## src/rtl/demux_1x64_scan.sv

```systemverilog
// Serial-to-lane scan demux: 64 bits on d/v are routed to y[s], y[s+1], ... (mod 64).
// Define DEMUX_PARITY_EN to add a trailing even-parity bit checked against y.
module demux_1x64_scan (
    input  logic        clk,
    input  logic        rst,
    input  logic        start,
    input  logic [5:0]  s,
    input  logic        d,
    input  logic        v,
    output logic [63:0] y,
    output logic        busy,
    output logic        done,
    output logic        perr
);

    typedef enum logic [1:0] {
        IDLE   = 2'd0,
        SHIFT  = 2'd1,
`ifdef DEMUX_PARITY_EN
        PARITY = 2'd2,
`endif
        DONE   = 2'd3
    } state_t;

    state_t      state, state_nx;
    logic [5:0]  idx;
    logic [6:0]  count;
`ifdef DEMUX_PARITY_EN
    logic        perr_q;
`endif

    always_ff @(posedge clk) begin
        if (rst) state <= IDLE;
        else     state <= state_nx;
    end

    always_comb begin
        state_nx = state;
        case (state)
            IDLE:  if (start) state_nx = SHIFT;
            SHIFT: begin
                if (v && count == 7'd63) begin
`ifdef DEMUX_PARITY_EN
                    state_nx = PARITY;
`else
                    state_nx = DONE;
`endif
                end
            end
`ifdef DEMUX_PARITY_EN
            PARITY: if (v) state_nx = DONE;
`endif
            DONE:    state_nx = IDLE;
            default: state_nx = IDLE;
        endcase
    end

    // Lane register and scan bookkeeping; y is left untouched after DONE until the next start.
    always_ff @(posedge clk) begin
        if (rst) begin
            y     <= '0;
            idx   <= '0;
            count <= '0;
`ifdef DEMUX_PARITY_EN
            perr_q <= 1'b0;
`endif
        end else begin
            case (state)
                IDLE: begin
                    if (start) begin
                        y     <= '0;
                        idx   <= s;
                        count <= '0;
`ifdef DEMUX_PARITY_EN
                        perr_q <= 1'b0;
`endif
                    end
                end
                SHIFT: begin
                    if (v) begin
                        y[idx] <= d;
                        idx    <= idx + 6'd1;
                        count  <= count + 7'd1;
                    end
                end
`ifdef DEMUX_PARITY_EN
                PARITY: if (v) perr_q <= d ^ (^y);
`endif
                default: ;
            endcase
        end
    end

    always_comb begin
        busy = (state == SHIFT);
`ifdef DEMUX_PARITY_EN
        if (state == PARITY) busy = 1'b1;
`endif
        done = (state == DONE);
`ifdef DEMUX_PARITY_EN
        perr = done & perr_q;
`else
        perr = 1'b0;
`endif
    end

endmodule

```

## config.mk

```make
export PLATFORM = ihp-sg13g2
export DESIGN_NAME = demux_1x64_scan
export DESIGN_NICKNAME = d
export VERILOG_FILES = /design/src/rtl/demux_1x64_scan.sv
export SDC_FILE = /design/constraint.sdc
export NUM_CORES = 1
export LEC_CHECK = 0
export ABC_AREA = 1
export BUFFER_PORTS_ARGS = -buffer_cell sg13g2_buf_4
export CAP_MARGIN = 20
export CORE_UTILIZATION = 30
export DETAILED_ROUTE_END_ITERATION = 10
export PLACE_DENSITY = 0.53
export SYNTH_ARGS = -nofsm -noshare
export SYNTH_HDL_FRONTEND = slang
export SYNTH_SLANG_ARGS = --single-unit
```

## constraint.sdc

```tcl
create_clock -name clk -period 1.54 [get_ports clk]
set_input_delay 0.154 -clock clk [delete_from_list [all_inputs] [get_ports clk]]
set_output_delay 0.154 -clock clk [all_outputs]
set_load 0.05 [all_outputs]
```

## ihp-sg13g2_excerpts/config.mk

```make
# From ihp-sg13g2/config.mk (excerpt)
# The design's config.mk overrides what is set with ?=.
export DONT_USE_CELLS += \
sg13g2_lgcp_1 \
sg13g2_sighold \
sg13g2_slgcp_1 \
sg13g2_dfrbp_2
export IO_PLACER_V ?= Metal2
export IO_PLACER_H ?= Metal3
export MIN_ROUTING_LAYER    ?= Metal2
export MAX_ROUTING_LAYER    ?= Metal5
```

## ihp-sg13g2_excerpts/tech.lef

```lef
# From ihp-sg13g2/lef/sg13g2_tech.lef (excerpt)
LAYER Metal2
  TYPE ROUTING ;
  DIRECTION VERTICAL ;
  PITCH 0.48 ;
  WIDTH 0.20 ;
END Metal2
LAYER Metal3
  TYPE ROUTING ;
  DIRECTION HORIZONTAL ;
  PITCH 0.42 ;
  WIDTH 0.20 ;
END Metal3
LAYER Metal4
  TYPE ROUTING ;
  DIRECTION VERTICAL ;
  PITCH 0.48 ;
  WIDTH 0.20 ;
END Metal4
LAYER Metal5
  TYPE ROUTING ;
  DIRECTION HORIZONTAL ;
  PITCH 0.42 ;
  WIDTH 0.20 ;
END Metal5
# From ihp-sg13g2/lef/sg13g2_stdcell.lef (excerpt)
SITE CoreSite
  CLASS CORE ;
  SIZE 0.48 BY 3.78 ;
END CoreSite
```

## ihp-sg13g2_excerpts/setRC.tcl

```tcl
# From ihp-sg13g2/setRC.tcl (excerpt)
# kohm/um and pF/um, for estimates until the routed wires are extracted.
set_layer_rc -layer Metal2 -resistance 2.53519E-03 -capacitance 1.69121E-04
set_layer_rc -layer Metal3 -resistance 1.54329E-03 -capacitance 1.82832E-04
set_layer_rc -layer Metal4 -resistance 6.31424E-04 -capacitance 1.66454E-04
set_layer_rc -layer Metal5 -resistance 6.84051E-04 -capacitance 8.57431E-05
set_wire_rc -signal -resistance 2.07259E-03 -capacitance 1.73072E-04
set_wire_rc -clock -resistance 2.48603E-03 -capacitance 1.44812E-04
```

## ihp-sg13g2_excerpts/cells.lib

```liberty
/* Parts of the Liberty data used for synthesis and timing (excerpt, values as in the source).
   Cells: for some kinds of gate, the type with the most instances after synthesis (run 1). Some
   cells of the worst setup path after synthesis (run 1) are included. Delay tables are given for
   some arcs of that path, cut to the rows and columns near its slews and loads. Other cells,
   attributes and tables are omitted. */
/* ihp-sg13g2/lib/sg13g2_stdcell_typ_1p20V_25C.lib */
library (sg13g2_stdcell_typ_1p20V_25C) {
  delay_model : table_lookup;
  capacitive_load_unit (1,pf);
  leakage_power_unit : "1pW";
  time_unit : "1ns";
  voltage_unit : "1V";
  input_threshold_pct_fall : 50;
  input_threshold_pct_rise : 50;
  nom_temperature : 25;
  nom_voltage : 1.2;
  output_threshold_pct_fall : 50;
  output_threshold_pct_rise : 50;
  slew_lower_threshold_pct_fall : 20;
  slew_lower_threshold_pct_rise : 20;
  slew_upper_threshold_pct_fall : 80;
  slew_upper_threshold_pct_rise : 80;
  operating_conditions (sg13g2_stdcell_typ_1p20V_25C) {
    process : 1;
    temperature : 25;
    voltage : 1.2;
  }
  lu_table_template (TIMING_DELAY_7x7ds1) {
    variable_1 : input_net_transition;
    variable_2 : total_output_net_capacitance;
  }
  cell (sg13g2_a21oi_1) {
    area : 9.072;
    cell_leakage_power : 114.477;
    pin (Y) {
      direction : "output";
      function : "!((A1*A2)+B1)";
      timing () {
        related_pin : "A1";
        timing_sense : negative_unate;
        timing_type : combinational;
        cell_rise (TIMING_DELAY_7x7ds1) {
          index_1 ("0.0186, 0.0966");
          index_2 ("0.001, 0.0234, 0.039");
          values ( \
            "0.0469102, 0.178703, 0.268736", \
            "0.0726478, 0.211162, 0.301619" \
          );
        }
      }
    }
    pin (A1) {
      direction : "input";
      capacitance : 0.00301392;
      rise_capacitance : 0.00298592;
      fall_capacitance : 0.00304192;
    }
    pin (A2) {
      direction : "input";
      capacitance : 0.00304949;
      rise_capacitance : 0.00309582;
      fall_capacitance : 0.00300316;
    }
    pin (B1) {
      direction : "input";
      capacitance : 0.00287829;
      rise_capacitance : 0.0029488;
      fall_capacitance : 0.00280779;
    }
  }
  cell (sg13g2_buf_2) {
    area : 9.072;
    pin (X) {
      direction : "output";
      function : "A";
      timing () {
        related_pin : "A";
        timing_sense : positive_unate;
        timing_type : combinational;
        cell_rise (TIMING_DELAY_7x7ds1) {
          index_1 ("0.0186, 0.0966");
          index_2 ("0.001, 0.0468, 0.078, 0.1296");
          values ( \
            "0.0560683, 0.126202, 0.169967, 0.241918", \
            "0.0935084, 0.164723, 0.20844, 0.280341" \
          );
        }
      }
    }
    pin (A) {
      direction : "input";
      capacitance : 0.00261926;
      rise_capacitance : 0.002663;
      fall_capacitance : 0.00257552;
    }
  }
  cell (sg13g2_dfrbpq_1) {
    area : 48.9888;
    cell_leakage_power : 510.516;
    pin (Q) {
      direction : "output";
      function : "IQ";
      timing () {
        related_pin : "CLK";
        timing_sense : non_unate;
        timing_type : rising_edge;
        cell_rise (TIMING_DELAY_7x7ds1) {
          index_1 ("0.0186, 0.0966");
          index_2 ("0.001, 0.0234");
          values ( \
            "0.156312, 0.221556", \
            "0.193883, 0.259702" \
          );
        }
      }
    }
    pin (CLK) {
      direction : "input";
      capacitance : 0.00276968;
      rise_capacitance : 0.00296935;
      fall_capacitance : 0.00253673;
    }
    pin (D) {
      direction : "input";
      capacitance : 0.00141962;
      rise_capacitance : 0.00140953;
      fall_capacitance : 0.00142972;
    }
    pin (RESET_B) {
      direction : "input";
      capacitance : 0.00508666;
      rise_capacitance : 0.00509659;
      fall_capacitance : 0.00507838;
    }
    ff (IQ,IQN) {
      clear : "RESET_B'";
      clocked_on : "CLK";
      next_state : "D";
    }
  }
  cell (sg13g2_inv_2) {
    area : 7.2576;
    pin (Y) {
      direction : "output";
      function : "!(A)";
      timing () {
        related_pin : "A";
        timing_sense : negative_unate;
        timing_type : combinational;
        cell_fall (TIMING_DELAY_7x7ds1) {
          index_1 ("0.0186, 0.0966");
          index_2 ("0.001, 0.0468");
          values ( \
            "0.0173028, 0.0716669", \
            "0.0342181, 0.117249" \
          );
        }
      }
    }
    pin (A) {
      direction : "input";
      capacitance : 0.00567488;
      rise_capacitance : 0.0057764;
      fall_capacitance : 0.00557335;
    }
  }
  cell (sg13g2_nand2_1) {
    area : 7.2576;
    cell_leakage_power : 81.2456;
    pin (Y) {
      direction : "output";
      function : "!(A*B)";
      timing () {
        related_pin : "A";
        timing_sense : negative_unate;
        timing_type : combinational;
        cell_fall (TIMING_DELAY_7x7ds1) {
          index_1 ("0.0186, 0.0966");
          index_2 ("0.001, 0.0234");
          values ( \
            "0.0301493, 0.124142", \
            "0.0529312, 0.165599" \
          );
        }
      }
      timing () {
        related_pin : "B";
        timing_sense : negative_unate;
        timing_type : combinational;
        cell_fall (TIMING_DELAY_7x7ds1) {
          index_1 ("0.0966, 0.174, 0.3294");
          index_2 ("0.001, 0.0234, 0.039");
          values ( \
            "0.0596944, 0.16506, 0.229528", \
            "0.0739712, 0.196359, 0.264002", \
            "0.0923331, 0.247586, 0.323694" \
          );
        }
      }
    }
    pin (A) {
      direction : "input";
      capacitance : 0.00288593;
      rise_capacitance : 0.00292764;
      fall_capacitance : 0.00284422;
    }
    pin (B) {
      direction : "input";
      capacitance : 0.00297812;
      rise_capacitance : 0.00309603;
      fall_capacitance : 0.0028602;
    }
  }
  cell (sg13g2_nor2_2) {
    area : 10.8864;
    pin (Y) {
      direction : "output";
      function : "!(A+B)";
      timing () {
        related_pin : "B";
        timing_sense : negative_unate;
        timing_type : combinational;
        cell_rise (TIMING_DELAY_7x7ds1) {
          index_1 ("0.0186, 0.0966");
          index_2 ("0.001, 0.0234");
          values ( \
            "0.0310609, 0.0993172", \
            "0.0515849, 0.133242" \
          );
        }
      }
    }
    pin (A) {
      direction : "input";
      capacitance : 0.00580332;
      rise_capacitance : 0.0057576;
      fall_capacitance : 0.00584904;
    }
    pin (B) {
      direction : "input";
      capacitance : 0.00560432;
      rise_capacitance : 0.00575112;
      fall_capacitance : 0.00545751;
    }
  }
}
```

### Use of the excerpt's cells after synthesis (run 1)

Cells by type
* nand2_1: count 278, total area 2017.6 um^2
* dfrbpq_1: count 79, total area 3870.1 um^2
* a21oi_1: count 77, total area 698.5 um^2
* nor2_2: count 11, total area 119.8 um^2
* buf_2: count 11, total area 99.8 um^2
* inv_2: count 2, total area 14.5 um^2
* other types (21): count 152, total area 1531.3 um^2
* all cells: count 610, total area 8351.6 um^2

### Worst setup path after synthesis (run 1), arc by arc

Ideal clock, no wire load.

* path kind: register to register
* launch clock arrival: 0.0000 ns

Arcs
* dfrbpq_1: arc CLK -> Q, edge in and out rise -> rise, input transition 0.0000 ns, fanout 3, output load 0.0120 pF, arc delay 0.1792 ns, output arrival 0.1792 ns
* inv_2: arc A -> Y, edge in and out rise -> fall, input transition 0.0592 ns, fanout 2, output load 0.0113 pF, arc delay 0.0417 ns, output arrival 0.2210 ns
* nor2_2: arc B -> Y, edge in and out fall -> rise, input transition 0.0302 ns, fanout 2, output load 0.0141 pF, arc delay 0.0752 ns, output arrival 0.2961 ns
* buf_2: arc A -> X, edge in and out rise -> rise, input transition 0.0776 ns, fanout 10, output load 0.0281 pF, arc delay 0.1264 ns, output arrival 0.4226 ns
* buf_2: arc A -> X, edge in and out rise -> rise, input transition 0.0691 ns, fanout 10, output load 0.0776 pF, arc delay 0.1942 ns, output arrival 0.6168 ns
* nand2_1: arc B -> Y, edge in and out rise -> fall, input transition 0.1663 ns, fanout 1, output load 0.0028 pF, arc delay 0.0825 ns, output arrival 0.6993 ns
* nand2_1: arc A -> Y, edge in and out fall -> rise, input transition 0.0466 ns, fanout 1, output load 0.0029 pF, arc delay 0.0365 ns, output arrival 0.7357 ns
* nand2_1: arc A -> Y, edge in and out rise -> fall, input transition 0.0290 ns, fanout 1, output load 0.0030 pF, arc delay 0.0420 ns, output arrival 0.7777 ns
* a21oi_1: arc A1 -> Y, edge in and out fall -> rise, input transition 0.0546 ns, fanout 1, output load 0.0014 pF, arc delay 0.0613 ns, output arrival 0.8390 ns

* arrival: 0.8390 ns
* required time: 1.4138 ns
* setup slack: 0.5749 ns

==> flow_summary.yaml, run 1 <==
yosys:
  synthCells: 610
  netlist_area_sq_um: 8350
  ys_ff_latch: 79
  synth_area_leaders: "dfrbpq_1 (46%), nand2_1 (24%), a21oi_1 (8.4%)"
  synth.avg_cell_area_sq_um: 13.7
  yosys_warnings: 1
  synth.largest_area_cell: "dfrbpq_1"
  ys_seq_area_share_pct: 46.3
  synth_top_cell_area_share_pct: 46.3
  synth_cell_type_count: 27
  synthFlopType: "dfrbpq_1"
outcome:
  status: "complete, but fails checks"
  violations: "fanout limit"
detailed_routing:
  first_iter_violations: 160
  firstDrtPassIters: 4
  drtAntennaViolNets: 0
  vias_per_cell: 5.18
  vias: 4186
  wirelength_mm: 18.4
  wire_per_inst_um: 22.8
  drc: 0
worst_setup_path:
  arrival_ns: 1.53
  end_kind: "flip-flop"
  required_ns: 1.72
  startpoint: "idx[0]"
  worst_setup_path_start_kind: "flip-flop"
  critPathMaxFanout: 8
  worst-setup-path-type: "reg -> reg"
  rr_startpoint: "idx[0]"
  r2r_end: "y[47]"
  worst-r2r-cell-count: 8
  rrSetupSlack_ns: 0.19
final_layout:
  drive_gt1_share_pct: 16.1
  area_growth_pct: 29.2
  finish.net_count: 820
  stdcell_area_sq_um: 10800
  layout_common_cells: "nand2_1 (278), dfrbpq_1 (79), tiehi (79)"
  stdcell_count: 808
  diodes: 0
  fill_cells: 1753
  final_common_cell: "nand2_1"
sta:
  max_freq_ghz: 0.742
  rsz0062_at_grt: "no"
  finalHoldViolCount: 0
  min_period_over_period_pct: 87.5
  fin_crit_ns: 1.35
  fin_skew_ns: 0.00306
  tightestPinTransition_ns: 0.425
  setup_viol: 0
  slew_violations: 0
  setup_tns_ns: 0
  postLayoutSetupSlackWorst_ns: 0.193
  maxSlewHeadroom_pct: 83.1
  drv_fanout: 1
flow_run:
  maxCapViolCount: 0
min_path:
  hp-class: "in -> reg"
  hold_path_depth: 3
  hold_start: "s[5]"
  holdPathEnd: "idx[5]"
floorplanning:
  core_area_sq_um: 27100
  initial_core_util_pct: 30.8
  std_cell_rows: 43
  die_w_um: 202
  n_tap_cell: 0
  dieArea_sq_um: 40700
  dieHeight_um: 202
  boundaryPins: 78
clock_tree:
  cts-resized-gates: 0
  clk_pin_slew_ns: 0.03
  cts_setup_buffers: 0
  cts_buffers: 17
  ctsRootBufferMaster: "buf_8"
  clkLatencyLatePin_ns: 0.30
  h-tree-depth: 4
  clock_path_buffers: 2
  cts.sinks: 79
  ctsHoldBuffers: 0
  cts_tree: "built"
place:
  pre_cts_ws_ns: 0.174
  gp_congestion: 0.489
  place_inst: 790
  place.port_buffers: 76
  dp_hpwl_mm: 14.4
  place_area_sq_um: 10000
global_route:
  overflow: 0
  grt_pass1_wl_mm: 28.6
  grt_pass1_vias: 4299
  grt_max_degree: 17
  track_usage_pct: 6.19
  antenna_found_initial: 0
pwr:
  vdd_drop_max_uv: 33200
  power_density_nw_per_um2: 507
  power_leakage_nw: 1060
==> state kept, by name, summed over array words and instances (netlist names) <==
signal  cells
y          64
count       7
idx         6
state       2
==> cell families after synthesis <==
| kind of cell | synth area share, % |
|---|---|
| AND/OR/NAND/NOR | 36.8 |
| AO/OA/AOI/OAI | 9.65 |
| flip-flops | 46.3 |
| buffers and inverters | 7.02 |
| other | 0.174 |
==> final cells by class <==
class	instances	area [sq um]	share of cell area [%]
Clock buffer	17	749	6.95
Clock inverter	1	5.44	0.0505
Inverter	18	123	1.14
Multi-Input combinational cell	474	3880	36.0
Sequential cell	79	3870	35.9
Tie cell	80	581	5.38
Timing Repair Buffer	139	1580	14.6
==> worst max-delay path: stages (launching register included) <==
cell and delay (ns):
dfrbpq_1 0.27, nand2_2 0.11, nor2_1 0.36, buf_1 0.20
nand2_1 0.10, nand2_1 0.05, nand2_1 0.05, nand2_1 0.04
a21oi_1 0.05
==> metrics by stage <==
step / hold slack [ns] / util (%) / power [mW]
after global placement: 0.274 / 37.1 / 3.25
final: 0.0619 / 39.8 / 5.47
after floorplan: 0.265 / - / 3.15
after detailed placement: 0.277 / 37.1 / 3.26
after CTS: 0.0454 / 39.8 / 5.51
after global routing: 0.0368 / 39.8 / 5.66
==> where the power goes <==
group,internal [mW],switching [mW]
Clock,1.56,0.676
Combinational,0.131,0.279
Sequential,2.80,0.0224
Total,4.49,0.977
==> synth_stat cells, types with 5 or more instances <==
cell type,instances
nand2_1,278
dfrbpq_1,79
a21oi_1,77
nand2b_1,64
buf_1,12
inv_1,12
buf_2,11
nor2_2,11
o21ai_1,9
buf_8,8
nor2_1,7
nor3_2,7
buf_4,6
nand2_2,5
nor2b_1,5
==> metal layers <==
metal	track usage, %	wire [um]
Metal3	10.0	8320
Metal5	0	5
Metal4	0	287
Metal2	15.3	9790
==> worst max-delay path by stage <==
stage / slack [ns] / cells after the start / endpoint
after floorplan: 0.57 / 8 / y[16]
after global placement: 0.18 / 8 / y[39]
after detailed placement: 0.17 / 8 / y[39]
after CTS: 0.16 / 8 / y[47]
after global routing: 0.01 / 8 / y[47]
final: 0.19 / 8 / y[47]
No activity file was read; power rests on OpenSTA's default activity.
==> inputs of run 2 (changes only) <==
PLACE_DENSITY = unset   (was 0.53)
==> flow_summary.yaml, run 2 (synthesis results as in run 1) <==
clock_tree:
  clkLatencyLatePin_ns: 0.30
  clk_pin_slew_ns: 0.03
  clock_path_buffers: 2
  cts.sinks: 79
  h-tree-depth: 4
  cts_tree: "built"
  ctsHoldBuffers: 0
  ctsRootBufferMaster: "buf_8"
  cts_setup_buffers: 0
  cts_buffers: 17
global_route:
  overflow: 0
  grt_use_metal3_pct: 10.1
  grt_pass1_vias: 4173
  grt_pass1_wl_mm: 27.6
  antenna_found_initial: 0
  track_usage_pct: 5.96
  busiest_layer: "Metal2"
  use_metal2_pct: 14.2
  grt_max_degree: 17
  metal4_usage_pct: 0
final_layout:
  area_growth_pct: 28.8
  multi_input_area_sq_um: 3880
  final_common_cell: "nand2_1"
  drive_gt1_share_pct: 16.3
  diodes: 0
  regArea_sq_um: 3870
  regMostFlops: "y"
  largest_reg_flops: 64
  finish.net_count: 816
  reg_top3: "y x64, count x7, idx x6"
  layout_common_cells: "nand2_1 (278), dfrbpq_1 (79), tiehi (79)"
  fill_cells: 1746
sta:
  fin_skew_ns: 0.00652
  rsz0062_at_grt: "no"
  slew_violations: 0
  finalHoldViolCount: 0
  drv_fanout: 1
  tightestPinTransition_ns: 0.393
  holdWs_ns: 0.0367
  setup_tns_ns: 0
  max_freq_ghz: 0.724
  fin_crit_ns: 1.38
  min_period_over_period_pct: 89.7
  setup_viol: 0
  maxSlewHeadroom_pct: 84.3
detailed_routing:
  wirelength_mm: 17.9
  wire_per_inst_um: 22.3
  firstDrtPassIters: 4
  drc: 0
  first_iter_violations: 190
  vias_per_cell: 5.16
  vias: 4152
  drtAntennaViolNets: 0
pwr:
  power_density_nw_per_um2: 509
  power_switching_mw: 0.981
  power.internal_mw: 4.49
  vdd_drop_max_uv: 11500
  combPwrFrac_pct: 7.4
  p_clk_share_pct: 40.9
  netSwitchingFraction_pct: 17.9
  power_leakage_nw: 1070
  p_seq_share_pct: 51.7
worst_setup_path:
  critPathMaxFanout: 8
  worst_setup_path_start_kind: "flip-flop"
  worst-r2r-cell-count: 9
  required_ns: 1.39
  arrival_ns: 1.23
  end_kind: "output pin"
  worst-setup-path-type: "reg -> out"
floorplanning:
  core_area_sq_um: 27100
  std_cell_rows: 43
  dieHeight_um: 202
  boundaryPins: 78
  initial_core_util_pct: 30.8
  n_tap_cell: 0
  die_w_um: 202
  dieArea_sq_um: 40700
place:
  dp_hpwl_mm: 13.7
  place.port_buffers: 76
  gp_congestion: 0.488
min_path:
  hold_path_depth: 2
  hp-class: "in -> reg"
outcome:
  status: "complete, but fails checks"
  violations: "fanout limit"
flow_run:
  maxCapViolCount: 0
run 2: changes by cell type in the layout (fill, tap and decap cells not counted), sizes merged:
cell	before	now
buf	156	152
run 2: power groups by stage:
stage	Combinational [mW]	Clock [mW]	Sequential, mW
global placement	0.402	0	2.85
floorplan	0.312	0	2.84
detailed placement	0.405	0	2.85
global route	0.458	2.36	2.83
finish	0.406	2.24	2.83
CTS	0.406	2.28	2.83
run 2: cell type report:
type | count | share of cell area, %
clock buffers | 17 | 6.97
clock inverters | 1 | 0.0506
inverters | 18 | 1.15
multi-input cells | 474 | 36.1
flip-flops and latches | 79 | 36.0
tie cells | 80 | 5.40
repair buffers | 135 | 14.4
run 2: final timing paths:
kind,end,start,slack [ns]
worst max-delay path,busy,state[0],0.16
worst min-delay path,y[29],rst,0.04
worst max register to register,y[56],state[0],0.24
worst min register to register,count[1],count[1],0.29
run 2: metal layers:
layer,vias to the layer above,wire length (um)
Metal4,2,204
Metal3,38,8400
Metal2,1832,9270
Metal1,2280,-
Metal5,-,18
run 2: timing repair:
action                     CTS  global route
hold endpoints to repair     0             0
setup endpoints to repair    0             1
resized for setup            0             1
run 2: metrics by stage:
step | area [sq um] | cells | power, mW | worst slack (ns) | util [%]
final | 10800 | 804 | 5.47 | 0.158 | 39.7
after global routing | 10800 | 804 | 5.64 | 0.0693 | 39.7
after CTS | 10800 | 804 | 5.51 | 0.0862 | 39.7
after detailed placement | 10000 | 786 | 3.26 | 0.258 | 36.9
after global placement | 10000 | 786 | 3.25 | 0.293 | 36.9
after floorplan | 8920 | 688 | 3.15 | 0.575 | -
run 2: critical path: stages, from the launching register on:
cell      delay (ns)
dfrbpq_1        0.20
inv_2           0.05
nor2_2          0.13
buf_1           0.22
buf_2           0.18
buf_4           0.15
==> inputs of run 3 (changes only) <==
CELL_PAD_IN_SITES_DETAIL_PLACEMENT = 0   (was unset)
CELL_PAD_IN_SITES_GLOBAL_PLACEMENT = 1   (was unset)
PLACE_DENSITY_LB_ADDON = 0.1   (was unset)
SKIP_CTS_REPAIR_TIMING = 1   (was unset)
==> flow_summary.yaml, run 3 (synthesis results as in run 1) <==
floorplanning:
  n_tap_cell: 0
  die_w_um: 202
  boundaryPins: 78
  initial_core_util_pct: 30.8
  core_area_sq_um: 27100
  dieArea_sq_um: 40700
  std_cell_rows: 43
  dieHeight_um: 202
clock_tree:
  clk_pin_slew_ns: 0.03
  clock_path_buffers: 2
  cts_buffers: 17
  ctsRootBufferMaster: "buf_8"
  cts.sinks: 79
  cts_tree: "built"
  clkLatencyLatePin_ns: 0.30
  h-tree-depth: 4
pwr:
  p_seq_share_pct: 51.4
  power.internal_mw: 4.50
  combPwrFrac_pct: 7.7
  p_clk_share_pct: 40.9
  netSwitchingFraction_pct: 18.2
  power_leakage_nw: 1070
  power_density_nw_per_um2: 508
  vdd_drop_max_uv: 32200
  power_switching_mw: 1.00
detailed_routing:
  wire_per_inst_um: 24.0
  first_iter_violations: 166
  vias: 4186
  drc: 0
  wirelength_mm: 19.4
  firstDrtPassIters: 4
  drtAntennaViolNets: 0
  vias_per_cell: 5.18
global_route:
  grt_max_degree: 17
  overflow: 0
  antenna_found_initial: 0
  track_usage_pct: 6.53
  grt_pass1_wl_mm: 29.9
  grt_pass1_vias: 4386
sta:
  maxSlewHeadroom_pct: 86.0
  postLayoutSetupSlackWorst_ns: 0.137
  drv_fanout: 1
  setup_viol: 0
  min_period_over_period_pct: 91.1
  max_freq_ghz: 0.713
  slew_violations: 0
  finalHoldViolCount: 0
  fin_skew_ns: 0.00359
  fin_crit_ns: 1.40
  tightestPinTransition_ns: 0.351
  rsz0062_at_grt: "no"
  setup_tns_ns: 0
final_layout:
  layout_common_cells: "nand2_1 (278), dfrbpq_1 (79), tiehi (79)"
  utilization_pct: 40.0
  drive_gt1_share_pct: 16.5
  final_common_cell: "nand2_1"
  finish.net_count: 820
  stdcell_count: 808
  largest_reg_flops: 64
  fill_cells: 1748
  area_growth_pct: 29.7
  regMostFlops: "y"
  diodes: 0
  reg_top3: "y x64, count x7, idx x6"
worst_setup_path:
  arrival_ns: 1.25
  critPathMaxFanout: 8
  worst_setup_path_start_kind: "flip-flop"
  required_ns: 1.39
  end_kind: "output pin"
  worst-r2r-cell-count: 8
  worst-setup-path-type: "reg -> out"
place:
  pre_cts_ws_ns: 0.243
  dp_hpwl_mm: 15.0
  gp_congestion: 0.509
  place.port_buffers: 76
  place_inst: 789
min_path:
  hp-class: "in -> reg"
  hold_path_depth: 3
outcome:
  status: "complete, but fails checks"
  violations: "fanout limit"
flow_run:
  maxCapViolCount: 0
==> run 3: cell count changes in the layout (fill, tap and decap cells not counted), sizes merged <==
cell	previous run	this run
dlygate4sd3	0	1
buf	152	155
==> run 3: worst paths after layout <==
kind	startpoint	endpoint	slack [ns]
setup / recovery	state[0]	busy	0.14
hold / removal	s[5]	idx[5]	0.04
setup reg to reg	idx[0]	y[23]	0.26
hold reg to reg	y[61]	y[61]	0.30
==> run 3: power groups by stage <==
stage	registers [mW]	clock network [mW]	logic (mW)
after floorplan	2.84	0	0.312
after global placement	2.85	0	0.427
after detailed placement	2.85	0	0.426
after CTS	2.83	2.29	0.428
after global routing	2.83	2.38	0.483
final	2.83	2.25	0.424
==> run 3: worst max-delay path: stages (launching register included) <==
cell      delay, ns
dfrbpq_1       0.20
inv_2          0.05
nor2_2         0.16
buf_1          0.24
buf_1          0.15
buf_4          0.15
==> run 3: area by class of cell <==
type,instances,area [sq um],area share (%)
inverters,18,123,1.14
tie cells,80,581,5.36
clock inverters,1,5.44,0.0503
clock buffers,17,749,6.92
multi-input cells,474,3880,35.8
flip-flops and latches,79,3870,35.7
repair buffers,139,1620,15.0
==> run 3: per-stage QoR <==
stage,area [sq um],hold slack [ns],power (mW)
2_1_floorplan,8920,0.265,3.15
3_3_place_gp,10100,0.278,3.28
3_5_place_dp,10100,0.281,3.28
4_1_cts,10800,-0.00568,5.55
5_1_grt,10800,0.0330,5.69
6_report,10800,0.0438,5.50
==> run 3: per-layer routing <==
metal   share of wire, %  vias up  track usage, %  wire length [um]
Metal3                47       36            11.2              9200
Metal5                 0        -               0                 0
Metal1                 -     2287               -                 -
Metal2                52     1863            15.3             10000
Metal4              0.96        0               0               187
